**config.mk**
```make
export PLATFORM = ihp-sg13g2
export DESIGN_NAME = dht11_ascii_reporter_flat
export DESIGN_NICKNAME = d
export VERILOG_FILES = /design/src/rtl/dht11_ascii_reporter_pkg.sv /design/src/rtl/dht11_ascii_reporter_if.sv /design/src/rtl/dht11_ascii_reporter_bin2bcd8.sv /design/src/rtl/dht11_ascii_reporter.sv /design/src/flat_wrapper.sv
export SDC_FILE = /design/constraint.sdc
export NUM_CORES = 1
export LEC_CHECK = 0
export BUFFER_PORTS_ARGS = -buffer_cell sg13g2_buf_2
export CORE_UTILIZATION = 58
export DETAILED_ROUTE_END_ITERATION = 10
export GPL_TIMING_DRIVEN = 0
export PLACE_DENSITY_LB_ADDON = 0.1
export SYNTH_ARGS = -nofsm -noshare
export SYNTH_HDL_FRONTEND = slang
export SYNTH_SLANG_ARGS = --single-unit
```
**constraint.sdc**
```tcl
create_clock -name clk -period 1.9 [get_ports clk]
set_input_delay 0.57 -clock clk [delete_from_list [all_inputs] [get_ports clk]]
set_output_delay 0.57 -clock clk [all_outputs]
set_load 0.05 [all_outputs]
```
**src/rtl/dht11_ascii_reporter_pkg.sv**
```systemverilog
// Shared types and constants for the DHT11 ASCII report path: FSM states,
// message length and the ASCII characters used to build each report line.
package dht11_report_pkg;

    typedef enum logic [2:0] {
        IDLE,
        CONV,
        SEND,
        WAIT_ACK,
        WAIT_DONE,
        FIN
    } state_e;

    localparam int unsigned MSG_LEN  = 19;
    localparam logic [4:0]  LAST_IDX = 5'(MSG_LEN - 1);

    localparam logic [7:0] CH_T     = 8'h54;
    localparam logic [7:0] CH_H     = 8'h48;
    localparam logic [7:0] CR       = 8'h0D;
    localparam logic [7:0] LF       = 8'h0A;
    localparam logic [7:0] ASCII_0  = 8'h30;
    localparam logic [7:0] ASCII_SP = 8'h20;
    localparam logic [7:0] ASCII_M  = 8'h4D;
    localparam logic [7:0] ASCII_A  = 8'h41;
    localparam logic [7:0] ASCII_X  = 8'h58;
    localparam logic [7:0] ASCII_I  = 8'h49;
    localparam logic [7:0] ASCII_N  = 8'h4E;
    localparam logic [7:0] ASCII_EQ = 8'h3D;

    function automatic logic [7:0] bcd_char(input logic [3:0] nib);
        return ASCII_0 + {4'h0, nib};
    endfunction

endpackage

```
**src/rtl/dht11_ascii_reporter_if.sv**
```systemverilog
// Request, statistics and UART byte-launch signals of the ASCII reporter.
// The reporter itself sits on the slave modport.
interface dht11_ascii_reporter_if;

    logic       temp_start;
    logic       humi_start;
    logic [7:0] i_max_temp;
    logic [7:0] i_min_temp;
    logic [7:0] i_max_humi;
    logic [7:0] i_min_humi;
    logic       tx_busy;
    logic       tx_start;
    logic [7:0] tx_data;
    logic       busy;
    logic       done;

    modport master (
        output temp_start, humi_start,
        output i_max_temp, i_min_temp, i_max_humi, i_min_humi,
        output tx_busy,
        input  tx_start, tx_data, busy, done
    );

    modport slave (
        input  temp_start, humi_start,
        input  i_max_temp, i_min_temp, i_max_humi, i_min_humi,
        input  tx_busy,
        output tx_start, tx_data, busy, done
    );

endinterface

```
**src/rtl/dht11_ascii_reporter_bin2bcd8.sv**
```systemverilog
// Sequential 8-bit binary to 3-digit BCD converter (double-dabble).
// The first shift happens in the start cycle, so a result is ready after 8 cycles.
module bin2bcd8 (
    input  logic        clk,
    input  logic        reset,
    input  logic        start,
    input  logic [7:0]  bin,
    output logic        done,
    output logic [11:0] bcd
);

    logic [19:0] sreg_q, sreg_d;
    logic [2:0]  cnt_q, cnt_d;
    logic        run_q, run_d;
    logic [19:0] step_out;

    function automatic logic [3:0] add3(input logic [3:0] nib);
        return (nib >= 4'd5) ? nib + 4'd3 : nib;
    endfunction

    function automatic logic [19:0] dabble(input logic [19:0] s);
        logic [19:0] t;
        t = {add3(s[19:16]), add3(s[15:12]), add3(s[11:8]), s[7:0]};
        return {t[18:0], 1'b0};
    endfunction

    always_comb begin
        step_out = dabble(start ? {12'h000, bin} : sreg_q);
        sreg_d   = sreg_q;
        cnt_d    = cnt_q;
        run_d    = run_q;
        done     = 1'b0;
        if (start) begin
            sreg_d = step_out;
            cnt_d  = '0;
            run_d  = 1'b1;
        end else if (run_q) begin
            sreg_d = step_out;
            cnt_d  = cnt_q + 3'd1;
            // seventh step after start is the eighth shift overall
            if (cnt_q == 3'd6) begin
                run_d = 1'b0;
                done  = 1'b1;
            end
        end
        bcd = step_out[19:8];
    end

    always_ff @(posedge clk or negedge reset) begin
        if (!reset) begin
            sreg_q <= '0;
            cnt_q  <= '0;
            run_q  <= 1'b0;
        end else begin
            sreg_q <= sreg_d;
            cnt_q  <= cnt_d;
            run_q  <= run_d;
        end
    end

endmodule

```
**src/rtl/dht11_ascii_reporter.sv**
```systemverilog
// Formats min/max temperature or humidity as a 19-byte ASCII line
// ("T MAX=ddd MIN=ddd\r\n") and pushes it byte by byte into a UART transmitter.
module dht11_ascii_reporter
    import dht11_report_pkg::*;
(
    input  logic                 clk,
    input  logic                 reset,
    dht11_ascii_reporter_if.slave bus
);

    state_e      state_q, state_d;
    logic [4:0]  idx_q, idx_d;
    logic        pend_t_q, pend_t_d;
    logic        pend_h_q, pend_h_d;
    logic        ch_h_q, ch_h_d;
    logic [7:0]  snap_max_q, snap_max_d;
    logic [7:0]  snap_min_q, snap_min_d;
    logic [3:0]  conv_cnt_q, conv_cnt_d;
    logic [11:0] max_bcd_q, max_bcd_d;
    logic [11:0] min_bcd_q, min_bcd_d;
    logic        tx_start_q, tx_start_d;
    logic [7:0]  tx_data_q, tx_data_d;
    logic        busy_q, busy_d;
    logic        done_q, done_d;

    logic        cv_start;
    logic        cv_done;
    logic [7:0]  cv_bin;
    logic [11:0] cv_bcd;
    logic [7:0]  msg_byte;

    // max converts in CONV cycles 0..7, min in 8..15
    assign cv_start = (state_q == CONV) && (conv_cnt_q[2:0] == 3'd0);
    assign cv_bin   = conv_cnt_q[3] ? snap_min_q : snap_max_q;

    bin2bcd8 u_bin2bcd8 (
        .clk   (clk),
        .reset (reset),
        .start (cv_start),
        .bin   (cv_bin),
        .done  (cv_done),
        .bcd   (cv_bcd)
    );

    always_comb begin
        msg_byte = 8'h00;
        case (idx_q)
            5'd0:    msg_byte = ch_h_q ? CH_H : CH_T;
            5'd1:    msg_byte = ASCII_SP;
            5'd2:    msg_byte = ASCII_M;
            5'd3:    msg_byte = ASCII_A;
            5'd4:    msg_byte = ASCII_X;
            5'd5:    msg_byte = ASCII_EQ;
            5'd6:    msg_byte = bcd_char(max_bcd_q[11:8]);
            5'd7:    msg_byte = bcd_char(max_bcd_q[7:4]);
            5'd8:    msg_byte = bcd_char(max_bcd_q[3:0]);
            5'd9:    msg_byte = ASCII_SP;
            5'd10:   msg_byte = ASCII_M;
            5'd11:   msg_byte = ASCII_I;
            5'd12:   msg_byte = ASCII_N;
            5'd13:   msg_byte = ASCII_EQ;
            5'd14:   msg_byte = bcd_char(min_bcd_q[11:8]);
            5'd15:   msg_byte = bcd_char(min_bcd_q[7:4]);
            5'd16:   msg_byte = bcd_char(min_bcd_q[3:0]);
            5'd17:   msg_byte = CR;
            5'd18:   msg_byte = LF;
            default: msg_byte = 8'h00;
        endcase
    end

    always_comb begin
        state_d    = state_q;
        idx_d      = idx_q;
        pend_t_d   = pend_t_q;
        pend_h_d   = pend_h_q;
        ch_h_d     = ch_h_q;
        snap_max_d = snap_max_q;
        snap_min_d = snap_min_q;
        conv_cnt_d = conv_cnt_q;
        max_bcd_d  = max_bcd_q;
        min_bcd_d  = min_bcd_q;
        tx_start_d = 1'b0;
        tx_data_d  = tx_data_q;
        busy_d     = busy_q;
        done_d     = 1'b0;

        if (state_q != IDLE) begin
            if (bus.temp_start) pend_t_d = 1'b1;
            if (bus.humi_start) pend_h_d = 1'b1;
        end

        case (state_q)
            IDLE: begin
                if (bus.temp_start || pend_t_q) begin
                    ch_h_d     = 1'b0;
                    snap_max_d = bus.i_max_temp;
                    snap_min_d = bus.i_min_temp;
                    pend_t_d   = 1'b0;
                    pend_h_d   = pend_h_q | bus.humi_start;
                    conv_cnt_d = '0;
                    idx_d      = '0;
                    busy_d     = 1'b1;
                    state_d    = CONV;
                end else if (bus.humi_start || pend_h_q) begin
                    ch_h_d     = 1'b1;
                    snap_max_d = bus.i_max_humi;
                    snap_min_d = bus.i_min_humi;
                    pend_h_d   = 1'b0;
                    conv_cnt_d = '0;
                    idx_d      = '0;
                    busy_d     = 1'b1;
                    state_d    = CONV;
                end
            end
            CONV: begin
                conv_cnt_d = conv_cnt_q + 4'd1;
                if (cv_done) begin
                    if (conv_cnt_q[3]) min_bcd_d = cv_bcd;
                    else               max_bcd_d = cv_bcd;
                end
                if (conv_cnt_q == 4'd15) state_d = SEND;
            end
            SEND: begin
                if (!bus.tx_busy) begin
                    tx_start_d = 1'b1;
                    tx_data_d  = msg_byte;
                    state_d    = WAIT_ACK;
                end
            end
            WAIT_ACK: begin
                if (bus.tx_busy) state_d = WAIT_DONE;
            end
            WAIT_DONE: begin
                if (!bus.tx_busy) begin
                    if (idx_q == LAST_IDX) begin
                        done_d  = 1'b1;
                        busy_d  = 1'b0;
                        state_d = FIN;
                    end else begin
                        idx_d   = idx_q + 5'd1;
                        state_d = SEND;
                    end
                end
            end
            FIN: begin
                idx_d   = '0;
                state_d = IDLE;
            end
            default: state_d = IDLE;
        endcase
    end

    always_ff @(posedge clk or negedge reset) begin
        if (!reset) begin
            state_q    <= IDLE;
            idx_q      <= '0;
            pend_t_q   <= 1'b0;
            pend_h_q   <= 1'b0;
            ch_h_q     <= 1'b0;
            snap_max_q <= '0;
            snap_min_q <= '0;
            conv_cnt_q <= '0;
            max_bcd_q  <= '0;
            min_bcd_q  <= '0;
            tx_start_q <= 1'b0;
            tx_data_q  <= '0;
            busy_q     <= 1'b0;
            done_q     <= 1'b0;
        end else begin
            state_q    <= state_d;
            idx_q      <= idx_d;
            pend_t_q   <= pend_t_d;
            pend_h_q   <= pend_h_d;
            ch_h_q     <= ch_h_d;
            snap_max_q <= snap_max_d;
            snap_min_q <= snap_min_d;
            conv_cnt_q <= conv_cnt_d;
            max_bcd_q  <= max_bcd_d;
            min_bcd_q  <= min_bcd_d;
            tx_start_q <= tx_start_d;
            tx_data_q  <= tx_data_d;
            busy_q     <= busy_d;
            done_q     <= done_d;
        end
    end

    assign bus.tx_start = tx_start_q;
    assign bus.tx_data  = tx_data_q;
    assign bus.busy     = busy_q;
    assign bus.done     = done_q;

endmodule

```
**src/flat_wrapper.sv**
```systemverilog
// flat-port wrapper written by rule: the top's interface ports become plain ports
module dht11_ascii_reporter_flat import dht11_report_pkg::*;
  (clk, reset, bus_temp_start, bus_humi_start, bus_i_max_temp, bus_i_min_temp, bus_i_max_humi, bus_i_min_humi, bus_tx_busy, bus_tx_start, bus_tx_data, bus_busy, bus_done);
  dht11_ascii_reporter_if bus_i ();
  input  logic clk;
  input  logic reset;
  input wire logic [$bits(bus_i.temp_start)-1:0] bus_temp_start;
  input wire logic [$bits(bus_i.humi_start)-1:0] bus_humi_start;
  input wire logic [$bits(bus_i.i_max_temp)-1:0] bus_i_max_temp;
  input wire logic [$bits(bus_i.i_min_temp)-1:0] bus_i_min_temp;
  input wire logic [$bits(bus_i.i_max_humi)-1:0] bus_i_max_humi;
  input wire logic [$bits(bus_i.i_min_humi)-1:0] bus_i_min_humi;
  input wire logic [$bits(bus_i.tx_busy)-1:0] bus_tx_busy;
  output wire logic [$bits(bus_i.tx_start)-1:0] bus_tx_start;
  output wire logic [$bits(bus_i.tx_data)-1:0] bus_tx_data;
  output wire logic [$bits(bus_i.busy)-1:0] bus_busy;
  output wire logic [$bits(bus_i.done)-1:0] bus_done;
  assign bus_i.temp_start = bus_temp_start;
  assign bus_i.humi_start = bus_humi_start;
  assign bus_i.i_max_temp = bus_i_max_temp;
  assign bus_i.i_min_temp = bus_i_min_temp;
  assign bus_i.i_max_humi = bus_i_max_humi;
  assign bus_i.i_min_humi = bus_i_min_humi;
  assign bus_i.tx_busy = bus_tx_busy;
  assign bus_tx_start = bus_i.tx_start;
  assign bus_tx_data = bus_i.tx_data;
  assign bus_busy = bus_i.busy;
  assign bus_done = bus_i.done;
  dht11_ascii_reporter u_core (.clk(clk), .reset(reset), .bus(bus_i));
endmodule
```
**ihp-sg13g2_excerpts/config.mk**
```make
# Excerpt of ihp-sg13g2/config.mk
# A value set with ?= is a default, which the design's own settings replace.
export DONT_USE_CELLS += \
sg13g2_lgcp_1 \
sg13g2_sighold \
sg13g2_slgcp_1 \
sg13g2_dfrbp_2
export IO_PLACER_V ?= Metal2
export IO_PLACER_H ?= Metal3
export CORE_MARGIN ?= 17.5
export PLACE_DENSITY ?= 0.65
export MIN_ROUTING_LAYER    ?= Metal2
export MAX_ROUTING_LAYER    ?= Metal5
```
**ihp-sg13g2_excerpts/tech.lef**
```lef
# Excerpt of ihp-sg13g2/lef/sg13g2_tech.lef
LAYER Metal2
  TYPE ROUTING ;
  DIRECTION VERTICAL ;
  PITCH 0.48 ;
  WIDTH 0.20 ;
END Metal2
LAYER Metal3
  TYPE ROUTING ;
  DIRECTION HORIZONTAL ;
  PITCH 0.42 ;
  WIDTH 0.20 ;
END Metal3
LAYER Metal4
  TYPE ROUTING ;
  DIRECTION VERTICAL ;
  PITCH 0.48 ;
  WIDTH 0.20 ;
END Metal4
LAYER Metal5
  TYPE ROUTING ;
  DIRECTION HORIZONTAL ;
  PITCH 0.42 ;
  WIDTH 0.20 ;
END Metal5
# Excerpt of ihp-sg13g2/lef/sg13g2_stdcell.lef
SITE CoreSite
  CLASS CORE ;
  SIZE 0.48 BY 3.78 ;
END CoreSite
```
**ihp-sg13g2_excerpts/setRC.tcl**
```tcl
# Excerpt of ihp-sg13g2/setRC.tcl
# kohm/um and pF/um, for estimates until the routed wires are extracted.
set_layer_rc -layer Metal2 -resistance 2.53519E-03 -capacitance 1.69121E-04
set_layer_rc -layer Metal3 -resistance 1.54329E-03 -capacitance 1.82832E-04
set_layer_rc -layer Metal4 -resistance 6.31424E-04 -capacitance 1.66454E-04
set_layer_rc -layer Metal5 -resistance 6.84051E-04 -capacitance 8.57431E-05
set_wire_rc -signal -resistance 2.07259E-03 -capacitance 1.73072E-04
set_wire_rc -clock -resistance 2.48603E-03 -capacitance 1.44812E-04
```
**ihp-sg13g2_excerpts/cells.lib**
```liberty
/* Parts of the Liberty data used for synthesis and timing (excerpt, values as in the source).
   Cells: for some kinds of gate, the type with the most instances after synthesis of run 1. It also
   covers part of the worst setup path after synthesis of run 1. Some of that path's arcs have their
   delay table, in full. Of an arc's conditions, only those that set its delay on the path are kept.
   Everything else is left out. */
/* ihp-sg13g2/lib/sg13g2_stdcell_typ_1p20V_25C.lib */
library (sg13g2_stdcell_typ_1p20V_25C) {
  delay_model : table_lookup;
  capacitive_load_unit (1,pf);
  leakage_power_unit : "1pW";
  time_unit : "1ns";
  voltage_unit : "1V";
  nom_temperature : 25;
  nom_voltage : 1.2;
  operating_conditions (sg13g2_stdcell_typ_1p20V_25C) {
    process : 1;
    temperature : 25;
    voltage : 1.2;
  }
  lu_table_template (TIMING_DELAY_7x7ds1) {
    variable_1 : input_net_transition;
    variable_2 : total_output_net_capacitance;
  }
  cell (sg13g2_a21oi_1) {
    area : 9.072;
    cell_leakage_power : 114.477;
    pin (Y) {
      direction : "output";
      function : "!((A1*A2)+B1)";
      max_capacitance : 0.3;
    }
    pin (A1) {
      direction : "input";
      capacitance : 0.00301392;
    }
    pin (A2) {
      direction : "input";
      capacitance : 0.00304949;
    }
    pin (B1) {
      direction : "input";
      capacitance : 0.00287829;
    }
  }
  cell (sg13g2_a22oi_1) {
    area : 10.8486;
    pin (Y) {
      direction : "output";
      function : "!((A1*A2)+(B1*B2))";
      max_capacitance : 0.3;
      timing () {
        related_pin : "B2";
        timing_sense : negative_unate;
        timing_type : combinational;
        when : "(A1 * !A2)";
        cell_fall (TIMING_DELAY_7x7ds1) {
          index_1 ("0.0186, 0.0966, 0.174, 0.3294, 0.6408, 1.263, 2.5074");
          index_2 ("0.001, 0.0234, 0.039, 0.0648, 0.108, 0.18, 0.3");
          values ( \
            "0.0346027, 0.128508, 0.192537, 0.297978, 0.474808, 0.768829, 1.25867", \
            "0.0598503, 0.170419, 0.23514, 0.340913, 0.517417, 0.811947, 1.30177", \
            "0.0741788, 0.206527, 0.275347, 0.382694, 0.559502, 0.853616, 1.34394", \
            "0.0935818, 0.263053, 0.343488, 0.461037, 0.642365, 0.936887, 1.42612", \
            "0.1207, 0.346919, 0.449692, 0.590871, 0.795374, 1.10384, 1.59528", \
            "0.156251, 0.466003, 0.601299, 0.786018, 1.0386, 1.39681, 1.92503", \
            "0.202641, 0.623543, 0.812434, 1.06019, 1.39482, 1.84742, 2.47895" \
          );
        }
      }
    }
    pin (A1) {
      direction : "input";
      capacitance : 0.00310361;
    }
    pin (A2) {
      direction : "input";
      capacitance : 0.00309569;
    }
    pin (B1) {
      direction : "input";
      capacitance : 0.00303787;
    }
    pin (B2) {
      direction : "input";
      capacitance : 0.00301539;
    }
  }
  cell (sg13g2_buf_2) {
    area : 9.072;
    pin (X) {
      direction : "output";
      function : "A";
      max_capacitance : 0.6;
      timing () {
        related_pin : "A";
        timing_sense : positive_unate;
        timing_type : combinational;
        cell_fall (TIMING_DELAY_7x7ds1) {
          index_1 ("0.0186, 0.0966, 0.174, 0.3294, 0.6408, 1.263, 2.5074");
          index_2 ("0.001, 0.0468, 0.078, 0.1296, 0.216, 0.36, 0.6");
          values ( \
            "0.0610477, 0.122568, 0.157706, 0.215185, 0.311077, 0.470558, 0.736255", \
            "0.0973287, 0.160149, 0.195372, 0.252816, 0.348678, 0.508213, 0.773823", \
            "0.121182, 0.185907, 0.221283, 0.278717, 0.374545, 0.533945, 0.799671", \
            "0.154834, 0.224317, 0.259635, 0.317004, 0.4127, 0.572011, 0.837483", \
            "0.200369, 0.278554, 0.314848, 0.371552, 0.466412, 0.625818, 0.890958", \
            "0.25536, 0.348347, 0.386094, 0.442896, 0.537948, 0.696205, 0.961124", \
            "0.323575, 0.436744, 0.478766, 0.539276, 0.635419, 0.794093, 1.05872" \
          );
        }
      }
    }
    pin (A) {
      direction : "input";
      capacitance : 0.00261926;
    }
  }
  cell (sg13g2_dfrbpq_1) {
    area : 48.9888;
    cell_leakage_power : 510.516;
    pin (Q) {
      direction : "output";
      function : "IQ";
      max_capacitance : 0.3;
    }
    pin (CLK) {
      direction : "input";
      capacitance : 0.00276968;
    }
    pin (D) {
      direction : "input";
      capacitance : 0.00141962;
    }
    pin (RESET_B) {
      direction : "input";
      capacitance : 0.00508666;
    }
    ff (IQ,IQN) {
      clear : "RESET_B'";
      clocked_on : "CLK";
      next_state : "D";
    }
  }
  cell (sg13g2_mux2_1) {
    area : 18.144;
    cell_leakage_power : 246.339;
    pin (X) {
      direction : "output";
      function : "(!S*A0)+(S*A1)";
      max_capacitance : 0.3;
    }
    pin (A0) {
      direction : "input";
      capacitance : 0.00278055;
    }
    pin (A1) {
      direction : "input";
      capacitance : 0.00288461;
    }
    pin (S) {
      direction : "input";
      capacitance : 0.00505031;
    }
  }
  cell (sg13g2_nor2_1) {
    area : 7.2576;
    cell_leakage_power : 82.9235;
    pin (Y) {
      direction : "output";
      function : "!(A+B)";
      max_capacitance : 0.3;
    }
    pin (A) {
      direction : "input";
      capacitance : 0.00304068;
    }
    pin (B) {
      direction : "input";
      capacitance : 0.00291906;
    }
  }
  cell (sg13g2_nor2b_1) {
    area : 9.072;
    pin (Y) {
      direction : "output";
      function : "!(A+!B_N)";
      max_capacitance : 0.3;
      timing () {
        related_pin : "A";
        timing_sense : negative_unate;
        timing_type : combinational;
        cell_rise (TIMING_DELAY_7x7ds1) {
          index_1 ("0.0186, 0.0966, 0.174, 0.3294, 0.6408, 1.263, 2.5074");
          index_2 ("0.001, 0.0234, 0.039, 0.0648, 0.108, 0.18, 0.3");
          values ( \
            "0.035322, 0.168088, 0.258256, 0.406608, 0.655046, 1.06863, 1.75833", \
            "0.0582541, 0.20336, 0.293643, 0.442558, 0.691437, 1.1055, 1.79641", \
            "0.0706163, 0.236802, 0.328509, 0.477004, 0.725775, 1.13966, 1.83025", \
            "0.0874777, 0.29499, 0.396034, 0.549591, 0.798989, 1.21307, 1.90281", \
            "0.110197, 0.382883, 0.507566, 0.682776, 0.945476, 1.363, 2.05223", \
            "0.139934, 0.503086, 0.664438, 0.88547, 1.19399, 1.64713, 2.34657", \
            "0.178388, 0.659803, 0.878622, 1.17002, 1.56731, 2.11396, 2.89765" \
          );
        }
      }
    }
    pin (A) {
      direction : "input";
      capacitance : 0.00292348;
    }
    pin (B_N) {
      direction : "input";
      capacitance : 0.00226593;
    }
  }
}
```
**After elaboration in Yosys (flattened, before gate mapping)**

Cells that the tools add are included.

- Register bits after elaboration: 90
- Bits of input ports: 37
- Output and inout port bits: 11
- Logic and storage cells: 147

- Add/sub/neg operators: 12
- Magnitude comparators: 3
- Equal/unequal tests: 32
- Mux-type cells: 57
- Bitwise gates (word level): 3
- Reductions and logical operators: 23

Operators by type and width:

| kind | number |
|---|---|
| $pmux W8 S16 | 1 |
| $mux W20 | 3 |
| $add A6 B4 Y7 const A | 6 |
| $eq A5 B4 Y1 const B | 8 |
| $mux W8 | 5 |
| $mux W3 | 10 |
| $mux W1 | 25 |
| $mux W5 | 5 |
| $eq A5 B3 Y1 const B | 4 |
| $mux W4 | 4 |
| $eq A5 B5 Y1 const B | 3 |
| $pmux W3 S5 | 1 |
| $pmux W5 S3 | 1 |
| $ge A4 B3 Y1 const B | 3 |
| $eq A5 B2 Y1 const B | 2 |
| $ne A2 B2 Y1 const B | 5 |
| $eq A3 B3 Y1 const B | 3 |
| $add A4 B2 Y4 const B | 2 |
| $pmux W4 S2 | 1 |
| $reduce_and A4 Y1 | 2 |
| $reduce_bool A2 Y1 | 4 |
| $eq A3 B2 Y1 const B | 2 |
| $logic_not A3 Y1 | 2 |
| $reduce_and A2 Y1 | 3 |
| 19 further kinds | 25 |

**Logic depth before layout (Yosys ltp)**

Gate-level depths: netlist of run 1.

- Depth after elaboration: 7
- Depth in mapped cells: 8
- Depth with buffers taken out: 6

**Cells and area by module**

A second synthesis of run 1 with hierarchy kept.

- Cells, all modules: 533
- Area total of the unflattened synthesis: 8,850.3 um^2

Modules (own cells, without submodules):

| module | instances | cells each | area each (um^2) | seq. area each (um^2) |
|---|---|---|---|---|
| dht11_ascii_reporter | 1 | 355 | 6,199.6 | 3,184.3 |
| bin2bcd8 | 1 | 178 | 2,650.7 | 1,126.7 |

**Least setup slack after synthesis of run 1**

OpenSTA, ideal clock, no wires.

- Kind: input port to flip-flop
- Start point: input port bus_tx_busy
- End point: register u_core.tx_data_q[2], in the netlist u_core.bus.tx_data[2]
- Setup time: 0.131 ns
- Arrival: 1.242 ns
- Required time: 1.769 ns
- Slack: 0.527 ns
- Cell stages on the path: 8
- Buffers on the path: 2
- Path through: buf_1 -> nor2b_1 -> nand2_1 -> buf_2 -> inv_2 -> o21ai_1 -> nor4_1 -> a22oi_1

- Longest elaborated chain between the ends: 2

RTL lines:

| what | RTL line | source |
|---|---|---|
| start, declared | flat_wrapper.sv:13 | `input wire logic [$bits(bus_i.tx_busy)-1:0] bus_tx_busy;` |
| $not A1 Y1 (no line) | - |  |
| $reduce_and A2 Y1 (no line) | - |  |
| end signal, assigned | dht11_ascii_reporter.sv:181 | `tx_data_q <= tx_data_d;` |
| end, declared | dht11_ascii_reporter.sv:22 | `logic [7:0] tx_data_q, tx_data_d;` |

No other way between the ends.
A chain may end at the register's enable or synchronous reset.

**Final worst setup path of run 1**

- Start point: register u_core.state_q[2]
- End point: register u_core.u_bin2bcd8.sreg_q[5]

- Longest elaborated chain between the ends: 5
- Elaborated cells between the ends (all ways): 6
- Classes of those cells: eq/ne: 1; mux: 3; reduce/logical: 2

RTL lines:

| what | RTL line | source |
|---|---|---|
| start, declared | dht11_ascii_reporter.sv:11 | `state_e state_q, state_d;` |
| start signal, assigned | dht11_ascii_reporter.sv:170 | `state_q <= state_d;` |
| $eq A3 B1 Y1 * | dht11_ascii_reporter.sv:33 | `assign cv_start = (state_q == CONV) && (conv_cnt_q[2:0] == 3'd0);` |
| $logic_and A1 B1 Y1 * | dht11_ascii_reporter.sv:33 |  |
| $mux W20 | dht11_ascii_reporter_bin2bcd8.sv:28 | `step_out = dabble(start ? {12'h000, bin} : sreg_q);` |
| $mux W20 | dht11_ascii_reporter_bin2bcd8.sv:37 | `end else if (run_q) begin` |
| $mux W20 | dht11_ascii_reporter_bin2bcd8.sv:33 | `if (start) begin` |
| end signal, assigned | dht11_ascii_reporter_bin2bcd8.sv:55 | `sreg_q <= sreg_d;` |
| end, declared | dht11_ascii_reporter_bin2bcd8.sv:12 | `logic [19:0] sreg_q, sreg_d;` |

Every way passes the cells marked *; elsewhere a longest branch is shown, timed or not. The select of a mux whose other input is x is not followed.

**Use of the excerpt's cells after synthesis of run 1**

Cells by type:

| cell | number | area of all instances (um^2) |
|---|---|---|
| dfrbpq_1 | 88 | 4,311.0 |
| a21oi_1 | 62 | 562.5 |
| nor2_1 | 48 | 348.4 |
| mux2_1 | 44 | 798.3 |
| buf_2 | 14 | 127.0 |
| nor2b_1 | 10 | 90.7 |
| a22oi_1 | 8 | 86.8 |
| types not in the excerpt (29) | 230 | 2,220.8 |
| all cells | 504 | 8,545.5 |

**Slew, load and delay along the worst setup path after synthesis of run 1**

OpenSTA, ideal clock, no wires.

- Kind: input port to flip-flop
- Input arrival: 0.5700 ns

Arc by arc:

| cell | pins | edge in and out | slew at the input (ns) | fanout | load capacitance (pF) | cell delay (ns) | output arrival (ns) |
|---|---|---|---|---|---|---|---|
| buf_1 | A->X | fall->fall | 0.0000 | 7 | 0.0198 | 0.0910 | 0.6610 |
| nor2b_1 | A->Y | fall->rise | 0.0691 | 2 | 0.0059 | 0.0808 | 0.7418 |
| nand2_1 | A->Y | rise->fall | 0.0756 | 1 | 0.0026 | 0.0544 | 0.7961 |
| buf_2 | A->X | fall->fall | 0.0383 | 10 | 0.0331 | 0.1135 | 0.9096 |
| inv_2 | A->Y | fall->rise | 0.0624 | 3 | 0.0098 | 0.0424 | 0.9520 |
| o21ai_1 | B1->Y | rise->fall | 0.0352 | 3 | 0.0091 | 0.0705 | 1.0226 |
| nor4_1 | B->Y | fall->rise | 0.0744 | 1 | 0.0031 | 0.1538 | 1.1763 |
| a22oi_1 | B2->Y | rise->fall | 0.1168 | 1 | 0.0014 | 0.0658 | 1.2422 |

- Arrival: 1.2422 ns
- Required time: 1.7694 ns
- Slack: 0.5273 ns

==> summary.txt, run 1 <==
Synth top cells by count: 88 x dfrbpq_1, 62 x a21oi_1, 48 x nor2_1
CP Buf/Inv Count: 8
CTS tree: done
Pin count of the biggest net entering global routing: 17
Count leader, synth: dfrbpq_1
Share of layout cells above drive strength 1: 0.156
First-pass GRT wire length: 24700 um
FP Rows: 31
Core Box Area: 0.0142 mm^2
DRC viols: 0
Fmax: 0.602 GHz
Vias per Instance: 6.19
Top post-synthesis cells by area: dfrbpq_1 50%, mux2_1 9.3%, a21oi_1 6.6%
Routed wire per std cell: 24.8 um
Fin area: 0.00970 mm^2
Tcrit/Tclk final: 0.874
Post-synth top area cell: dfrbpq_1
Mean post-synth cell area: 17.0 um^2
Clock Skew: 0.00582 ns
Antenna Cells: 0
Initial antenna violation count: 0
Worst Max-Slew Pin Slew: 0.324 ns
Clock sink count: 88
Setup Crit Path Kind: reg -> reg
# Taps: 0
H-tree lvl count: 4
Postcts setup bufs: 0
Die Height: 156 um
CP Launch Type: flip-flop
Pwr dens: 721 mW/mm^2
Final Hold Viols: 0
Slowest stage delay, CP: 0.22 ns
Worst r2r src: u_core.state_q[2]$_DFFE_PN0P_
Maxcap violations: 0
Outcome: complete, but fails checks
Cts hold-fix bufs: 0
CP endpoint kind: flip-flop
CTS buffer count: 17
Top-area cell type share of the netlist area: 0.504
Final setup vio count: 0
Die W: 156 um
CTS clk-pin slew, worst paths: 0.03 ns
Nets@finish: 648
Worst path most repeated cell: buf_1
Ys Warns: 1
Critical path's top delay family: buffers and inverters
LEAKAGE: 337 nW
Gpl congestion: 0.468
Die area: 0.0245 mm^2
Syn Std Cell Area: 0.00855 mm^2
HP Class: reg -> reg
Max-fanout violation count: 1
Synth unique cells: 36
Setup TNS: 0 ns
Syn_nets: 541
Placed Area: 0.00927 mm^2
Gr usage total: 0.0878
Root Buffer: buf_4
Failing checks: max-fanout violations
#FFs+latches synth: 88
Post-DP HPWL: 12000 um
Initial cell density of the core: 0.603
Crit-path max FO: 8
RSZ-0062 raised after global routing: false
Port bufs: 45
GR Overflow Total: 0
Sequential area share after synthesis: 0.504
Min-delay src: u_core.bus.tx_data[6]$_DFFE_PN0P_
WP data arrival: 1.87 ns
Post-CTS sizing: 0
Cells after Synth: 504
Fin. max-slew vios: 0
Clk Latency, worst-skew pair: 0.33 ns
Critical Path RT: 2.11 ns
VDD IR max: 15.1 mV
Layout area overhead: 13.5%
Worst-path cell chain: buf_8 -> buf_1 -> inv_1 -> and4_1 -> buf_2 -> buf_4 -> buf_1 -> buf_2 -> buf_1 -> o21ai_1
Max-slew headroom: 0.871
I/O pin count: 48
Crit path time final: 1.66 ns
CTS Buffer Depth: 2
Initial DRC count: 267
Detailed Route WL: 15300 um
Vias: 3819
Vias in the first global route: 3928
Post-route ant nets: 0
Critical Path Start: u_core.state_q[2]$_DFFE_PN0P_
Slowest CP cell: and4_1
TritonRoute pass-1 iters: 5
Synth Flop Type: dfrbpq_1
## kinds of logic (layout without fill, tap and decap cells)
group	count (synthesis)	after routing	share of synthesized area
buffers and inverters	65	178	0.0645
xor gates and xnor gates	6	6	0.0102
DFF	88	88	0.504
AOI/OAI and AO/OA	126	126	0.144
other	1	1	0.000849
and+or+nand+nor	174	174	0.183
muxes	44	44	0.0934
## power by group
group / switching (mW) / total, mW / internal [mW]
Combinational: 1.22 / 2.19 / 0.971
Clock: 0.464 / 1.11 / 0.647
Sequential: 0.257 / 3.69 / 3.44
## per-layer routing
| metal | GRT usage | share of wire | wire length (um) | vias to the layer above |
|---|---|---|---|---|
| Metal1 | - | - | - | 2017 |
| Metal5 | 0 | 0.0054 | 83 | - |
| Metal3 | 0.138 | 0.42 | 6490 | 96 |
| Metal2 | 0.222 | 0.54 | 8240 | 1696 |
| Metal4 | 0 | 0.031 | 476 | 10 |
## flip-flops by register name (all words and copies together) (netlist names), 3 cells and up
register	count
u_core.u_bin2bcd8.sreg_q	19
u_core.max_bcd_q	12
u_core.min_bcd_q	12
u_core.snap_max_q	8
u_core.snap_min_q	8
u_core.bus.tx_data	7
u_core.idx_q	5
u_core.conv_cnt_q	4
u_core.state_q	3
u_core.u_bin2bcd8.cnt_q	3
## tightest hold or removal path: cells and delay by family (launching register included)
kind	cells	cell delay, ns
AO/OA/AOI/OAI	1	0.04
flip-flops	1	0.18
AND/OR/NAND/NOR	1	0.04
## layout by cell type, fill, tap and decap left out, types with 4 or more instances in the layout
cell       n
mux2_1    44
buf_2     59
dfrbpq_1  88
a221oi_1   8
nor3_1    10
nand2b_1  11
buf_4      7
nor2_1    48
nand3_1    7
nand3b_1   7
nand2_1   27
and2_1    24
a21oi_1   62
buf_8     19
buf_1     63
a22oi_1    8
a21o_1     6
xor2_1     4
or2_1      6
nor2b_1   10
inv_1     29
nand4_1    7
o21ai_1   41
## final cells by class
cell class / instances / area, um^2
Buffer: 43 / 430
Clock buffer: 17 / 392
Clock inverter: 8 / 43.5
Fill cell: 678 / 4470
Inverter: 22 / 122
Multi-Input combinational cell: 350 / 3680
Sequential cell: 88 / 4310
Tie cell: 1 / 7.26
Timing Repair Buffer: 88 / 720
## final timing paths
kind                                                                 to  slack (ns)  depth (start not counted)
worst max-delay path            u_core.u_bin2bcd8.sreg_q[5]$_DFFE_PN0P_        0.24                         10
worst min-delay path                  u_core.bus.tx_data[6]$_DFFE_PN0P_        0.29                          2
worst max register to register  u_core.u_bin2bcd8.sreg_q[5]$_DFFE_PN0P_        0.24                         10
worst min register to register        u_core.bus.tx_data[6]$_DFFE_PN0P_        0.29                          2
max in group asynchronous               u_core.max_bcd_q[8]$_DFFE_PN0P_        0.64                          5
min in group asynchronous              u_core.snap_min_q[7]$_DFFE_PN0P_        0.68                          3
## metrics by stage
step	total power [mW]	util	instances	hold WS (ns)	worst slack [ns]
global placement	5.74	0.632	549	0.273	0.0140
CTS	7.04	0.684	617	0.289	0.239
detailed placement	5.90	0.654	592	0.279	0.179
finish	7.00	0.684	617	0.286	0.239
floorplan	5.26	-	504	0.271	0.527
global route	7.39	0.684	617	0.305	0.125
Note: power is estimated with default switching activity, not from simulation.
==> run 2, diff against run 1 <==
- CORE_ASPECT_RATIO: not set -> 0.75
- CTS_CLUSTER_DIAMETER: not set -> 200
==> summary.txt, run 2 (same netlist as run 1, synthesis figures left out) <==
Antenna Cells: 0
Setup Crit Path Kind: reg -> reg
Worst-path cell chain: buf_8 -> buf_1 -> nand2b_2 -> nand2b_2 -> nor4_2 -> nand2_2 -> buf_8 -> buf_1 -> mux2_1
Final Hold Viols: 0
CP Launch Type: flip-flop
Port bufs: 45
Postcts setup bufs: 0
Commonest non-fill, non-tap cell in the layout: dfrbpq_1
Initial cell density of the core: 0.599
Post-DP HPWL: 12800 um
Crit-path max FO: 8
Top reg by flops: u_core.u_bin2bcd8.sreg_q
Die Height: 140 um
Initial antenna violation count: 0
Final setup margin: 0.193 ns
CTS buffer count: 17
Pin count of the biggest net entering global routing: 17
Vias in the first global route: 4055
Die area: 0.0245 mm^2
Clock Skew: 0.0111 ns
Most frequent cells in the layout: 88 x dfrbpq_1, 63 x buf_1, 62 x a21oi_1, 59 x buf_2, 48 x nor2_1
Final setup vio count: 0
Total Power: 7.81 mW
Post-CTS sizing: 0
Maxcap violations: 0
Worst hold stages: 2
HP Class: reg -> reg
Root Buffer: buf_8
Fmax: 0.586 GHz
Max-slew headroom: 0.866
Gpl congestion: 0.460
Initial DRC count: 381
Post-route ant nets: 0
Failing checks: max-fanout violations
Outcome: complete, but fails checks
VDD IR max: 15.6 mV
Nets@finish: 648
Critical path depth: 9
Tcrit/Tclk final: 0.898
TritonRoute pass-1 iters: 5
Dpl cells: 592
H-tree lvl count: 4
CP Buf/Inv Count: 4
Critical Path RT: 2.08 ns
Slowest CP cell: nor4_2
Share of layout cells above drive strength 1: 0.156
CP endpoint kind: flip-flop
Layout area overhead: 17.7%
Gr usage total: 0.0948
RSZ-0062 raised after global routing: false
CTS clk-pin slew, worst paths: 0.03 ns
Detailed Route WL: 16700 um
First-pass GRT wire length: 26600 um
CTS tree: done
Pwr dens: 776 mW/mm^2
LEAKAGE: 337 nW
Biggest regs: u_core.u_bin2bcd8.sreg_q x19, u_core.max_bcd_q x12, u_core.min_bcd_q x12
Setup TNS: 0 ns
Fin. max-slew vios: 0
GR Overflow Total: 0
DRC viols: 0
Clk Latency, worst-skew pair: 0.30 ns
Critical path's top delay family: simple AND/OR/NAND/NOR gates
Hold_ws: 0.279 ns
Core Box Area: 0.0143 mm^2
Routed wire per std cell: 27.1 um
R2r worst-path depth: 9
FP Rows: 27
Clock sink count: 88
Max-fanout violation count: 1
Vias per Instance: 6.52
CTS Buffer Depth: 2
Non-filler cells, final: 617
Crit path time final: 1.71 ns
# Taps: 0
WP data arrival: 1.88 ns
Dpl ws: 0.158 ns
Vias: 4025
Cts hold-fix bufs: 0
Die W: 175 um
Max reg flops: 19
I/O pin count: 48
Slowest stage delay, CP: 0.21 ns
Worst Max-Slew Pin Slew: 0.336 ns
run 2: path summary, 6_finish.rpt:
path	slack, ns	end	from
worst max-delay path	0.19	u_core.max_bcd_q[5]$_DFFE_PN0P_	u_core.state_q[2]$_DFFE_PN0P_
worst min-delay path	0.28	u_core.bus.tx_data[4]$_DFFE_PN0P_	u_core.bus.tx_data[4]$_DFFE_PN0P_
worst max register to register	0.19	u_core.max_bcd_q[5]$_DFFE_PN0P_	u_core.state_q[2]$_DFFE_PN0P_
worst min register to register	0.28	u_core.bus.tx_data[4]$_DFFE_PN0P_	u_core.bus.tx_data[4]$_DFFE_PN0P_
max in group asynchronous	0.55	u_core.max_bcd_q[3]$_DFFE_PN0P_	reset
min in group asynchronous	0.67	u_core.bus.tx_start$_DFF_PN0_	reset
run 2: layout make-up:
class / instances / area [um^2]
multi-input cells: 350 / 3680
repair buffers: 88 / 720
inverters: 22 / 122
tie cells: 1 / 7.26
plain buffers: 43 / 430
clock inverters: 8 / 43.5
flip-flops and latches: 88 / 4310
fillers: 639 / 4200
clock buffers: 17 / 749
run 2: routing by layer:
metal | GRT usage | wire length [um] | vias up
Metal4 | 0.00469 | 752 | 0
Metal1 | - | - | 2022
Metal2 | 0.234 | 8420 | 1857
Metal3 | 0.151 | 7550 | 146
Metal5 | 0 | 0 | -
run 2: worst register-to-register path, stage delays in order (launching register included):
cell,delay [ns]
dfrbpq_1,0.18
buf_8,0.07
buf_1,0.14
nand2b_2,0.15
nand2b_2,0.18
nor4_2,0.21
nand2_2,0.16
buf_8,0.11
buf_1,0.20
mux2_1,0.19
run 2: report_power, final:
part / total (mW) / internal, mW / switching, mW
Clock: 1.85 / 1.27 / 0.577
Sequential: 3.71 / 3.44 / 0.272
Combinational: 2.24 / 0.971 / 1.27
Total: 7.81 / 5.68 / 2.12
run 2: through the flow:
stage	instance area, um^2	utilization
2_1_floorplan	8550	-
3_3_place_gp	8950	0.628
3_5_place_dp	9270	0.650
4_1_cts	10100	0.706
5_1_grt	10100	0.706
6_report	10100	0.706
==> run 3, diff against run 2 <==
- CORE_MARGIN: not set -> 20
- SETUP_SLACK_MARGIN: not set -> 0.3
==> summary.txt, run 3 (same netlist as run 1, synthesis figures left out) <==
Clock Skew: 0.00465 ns
Vias in the first global route: 3993
Setup TNS: 0 ns
Final core occ: 0.713
Nets@finish: 655
Total Power: 7.86 mW
Pwr dens: 774 mW/mm^2
Final setup vio count: 0
Pin count of the biggest net entering global routing: 17
Clock sink count: 88
Biggest regs: u_core.u_bin2bcd8.sreg_q x19, u_core.max_bcd_q x12, u_core.min_bcd_q x12
Initial cell density of the core: 0.599
VDD IR max: 8.14 mV
Vias per Instance: 6.34
# Taps: 0
Root Buffer: buf_8
Fin. max-slew vios: 0
RSZ-0062 raised after global routing: true
Area occupied by multi-input gates: 0.00371 mm^2
CTS Buffer Depth: 2
Post-route ant nets: 0
Die Height: 145 um
Fin area: 0.0102 mm^2
Routed wire per std cell: 26.6 um
WP data arrival: 1.68 ns
Slowest stage delay, CP: 0.20 ns
Max reg flops: 19
Port bufs: 45
H-tree lvl count: 4
Vias: 3954
Slowest CP cell: nor4_2
Top reg by flops: u_core.u_bin2bcd8.sreg_q
Final setup margin: 0.387 ns
Layout area overhead: 18.9%
Post-DP HPWL: 12500 um
Detailed Route WL: 16600 um
Max-slew headroom: 0.894
Clk Latency, worst-skew pair: 0.29 ns
CTS clk-pin slew, worst paths: 0.03 ns
Commonest non-fill, non-tap cell in the layout: dfrbpq_1
CTS buffer count: 17
LEAKAGE: 328 nW
Share of layout cells above drive strength 1: 0.178
HP Class: reg -> reg
CP Launch Type: flip-flop
Antenna Cells: 0
Crit path time final: 1.51 ns
Initial antenna violation count: 0
TritonRoute pass-1 iters: 4
Placed Area: 0.00927 mm^2
Maxcap violations: 0
Fmax: 0.661 GHz
Critical Path RT: 2.06 ns
Setup Crit Path Kind: reg -> reg
Tcrit/Tclk final: 0.796
Core Box Area: 0.0143 mm^2
Max-fanout violation count: 1
Cts hold-fix bufs: 0
Failing checks: max-fanout violations
Worst-path cell chain: buf_4 -> buf_1 -> nor2b_1 -> nand2_1 -> buf_2 -> buf_1 -> inv_2 -> o21ai_1 -> nor4_2 -> a22oi_1
First-pass GRT wire length: 26500 um
Register area: 0.00431 mm^2
CTS tree: done
Initial DRC count: 385
Worst path most repeated cell: buf_1
Die W: 180 um
Final Hold Viols: 0
Gpl congestion: 0.474
Die area: 0.0261 mm^2
DRC viols: 0
I/O pin count: 48
Outcome: complete, but fails checks
Dpl ws: 0.191 ns
Crit-path max FO: 8
Gr usage total: 0.0866
Worst Max-Slew Pin Slew: 0.267 ns
CP endpoint kind: flip-flop
FP Rows: 27
GR Overflow Total: 0
FILL cells: 645
Most frequent cells in the layout: 88 x dfrbpq_1, 68 x buf_2, 62 x a21oi_1, 61 x buf_1, 47 x nor2_1
-- run 3: changes by cell type in the layout (fill, tap and decap cells not counted) --
| cell | delta |
|---|---|
| buf_1 | -2 |
| inv_1 | -2 |
| nor4_1 | -2 |
| nor3_1 | -1 |
| nor2_1 | -1 |
| nor2_2 | +1 |
| inv_2 | +2 |
| buf_2 | +9 |
| nor3_2 | +1 |
| nor4_2 | +2 |
-- run 3: stage by stage --
stage / hold slack (ns) / std cells
after floorplan: 0.271 / 504
after CTS: 0.284 / 617
after global routing: 0.294 / 624
after global placement: 0.273 / 549
final: 0.282 / 624
after detailed placement: 0.275 / 592
-- run 3: where the power goes --
part           internal [mW]  switching (mW)
clock network           1.27           0.587
logic                   1.02            1.28
registers               3.44           0.267
total                   5.73            2.13
-- run 3: routing by layer --
metal	wire length, um	vias up	part of all wire	global-route usage
Metal5	63	-	0.0038	0
Metal4	644	12	0.039	0
Metal3	7510	137	0.45	0.140
Metal2	8390	1773	0.51	0.215
Metal1	-	2032	-	-
-- run 3: critical path, delay by kind of cell, from the launching register on --
| kind | cells | cell delay (ns) |
|---|---|---|
| buffers and inverters | 5 | 0.59 |
| AND/OR/NAND/NOR | 3 | 0.42 |
| AO/OA/AOI/OAI | 2 | 0.22 |
| flip-flops | 1 | 0.17 |
-- run 3: worst paths after layout --
| path | slack, ns | cells after the start | start | end |
|---|---|---|---|---|
| setup / recovery | 0.39 | 10 | u_core.state_q[1]$_DFFE_PN0P_ | u_core.bus.tx_data[2]$_DFFE_PN0P_ |
| hold / removal | 0.28 | 2 | u_core.bus.tx_data[4]$_DFFE_PN0P_ | u_core.bus.tx_data[4]$_DFFE_PN0P_ |
| setup reg to reg | 0.39 | 10 | u_core.state_q[1]$_DFFE_PN0P_ | u_core.bus.tx_data[2]$_DFFE_PN0P_ |
| hold reg to reg | 0.28 | 2 | u_core.bus.tx_data[4]$_DFFE_PN0P_ | u_core.bus.tx_data[4]$_DFFE_PN0P_ |
| max in group asynchronous | 0.53 | 5 | reset | u_core.max_bcd_q[4]$_DFFE_PN0P_ |
| min in group asynchronous | 0.66 | 2 | reset | u_core.bus.tx_start$_DFF_PN0_ |
-- run 3: timing repair --
| action | 4_1_cts | 5_1_grt |
|---|---|---|
| pin swaps | 0 | 4 |
| setup buffers | 0 | 6 |
| resized for setup | 4 | 8 |
| hold endpoints to repair | 0 | 0 |
| endpoints found under the setup margin | 29 | 52 |
-- run 3: layout make-up --
class	instances	area share
timing repair buffer	95	0.0775
tie	1	0.000714
clock inverter	8	0.00428
clock buffer	17	0.0737
multi-input combinational	350	0.365
sequential	88	0.424
buffer	43	0.0423
inverter	22	0.0123
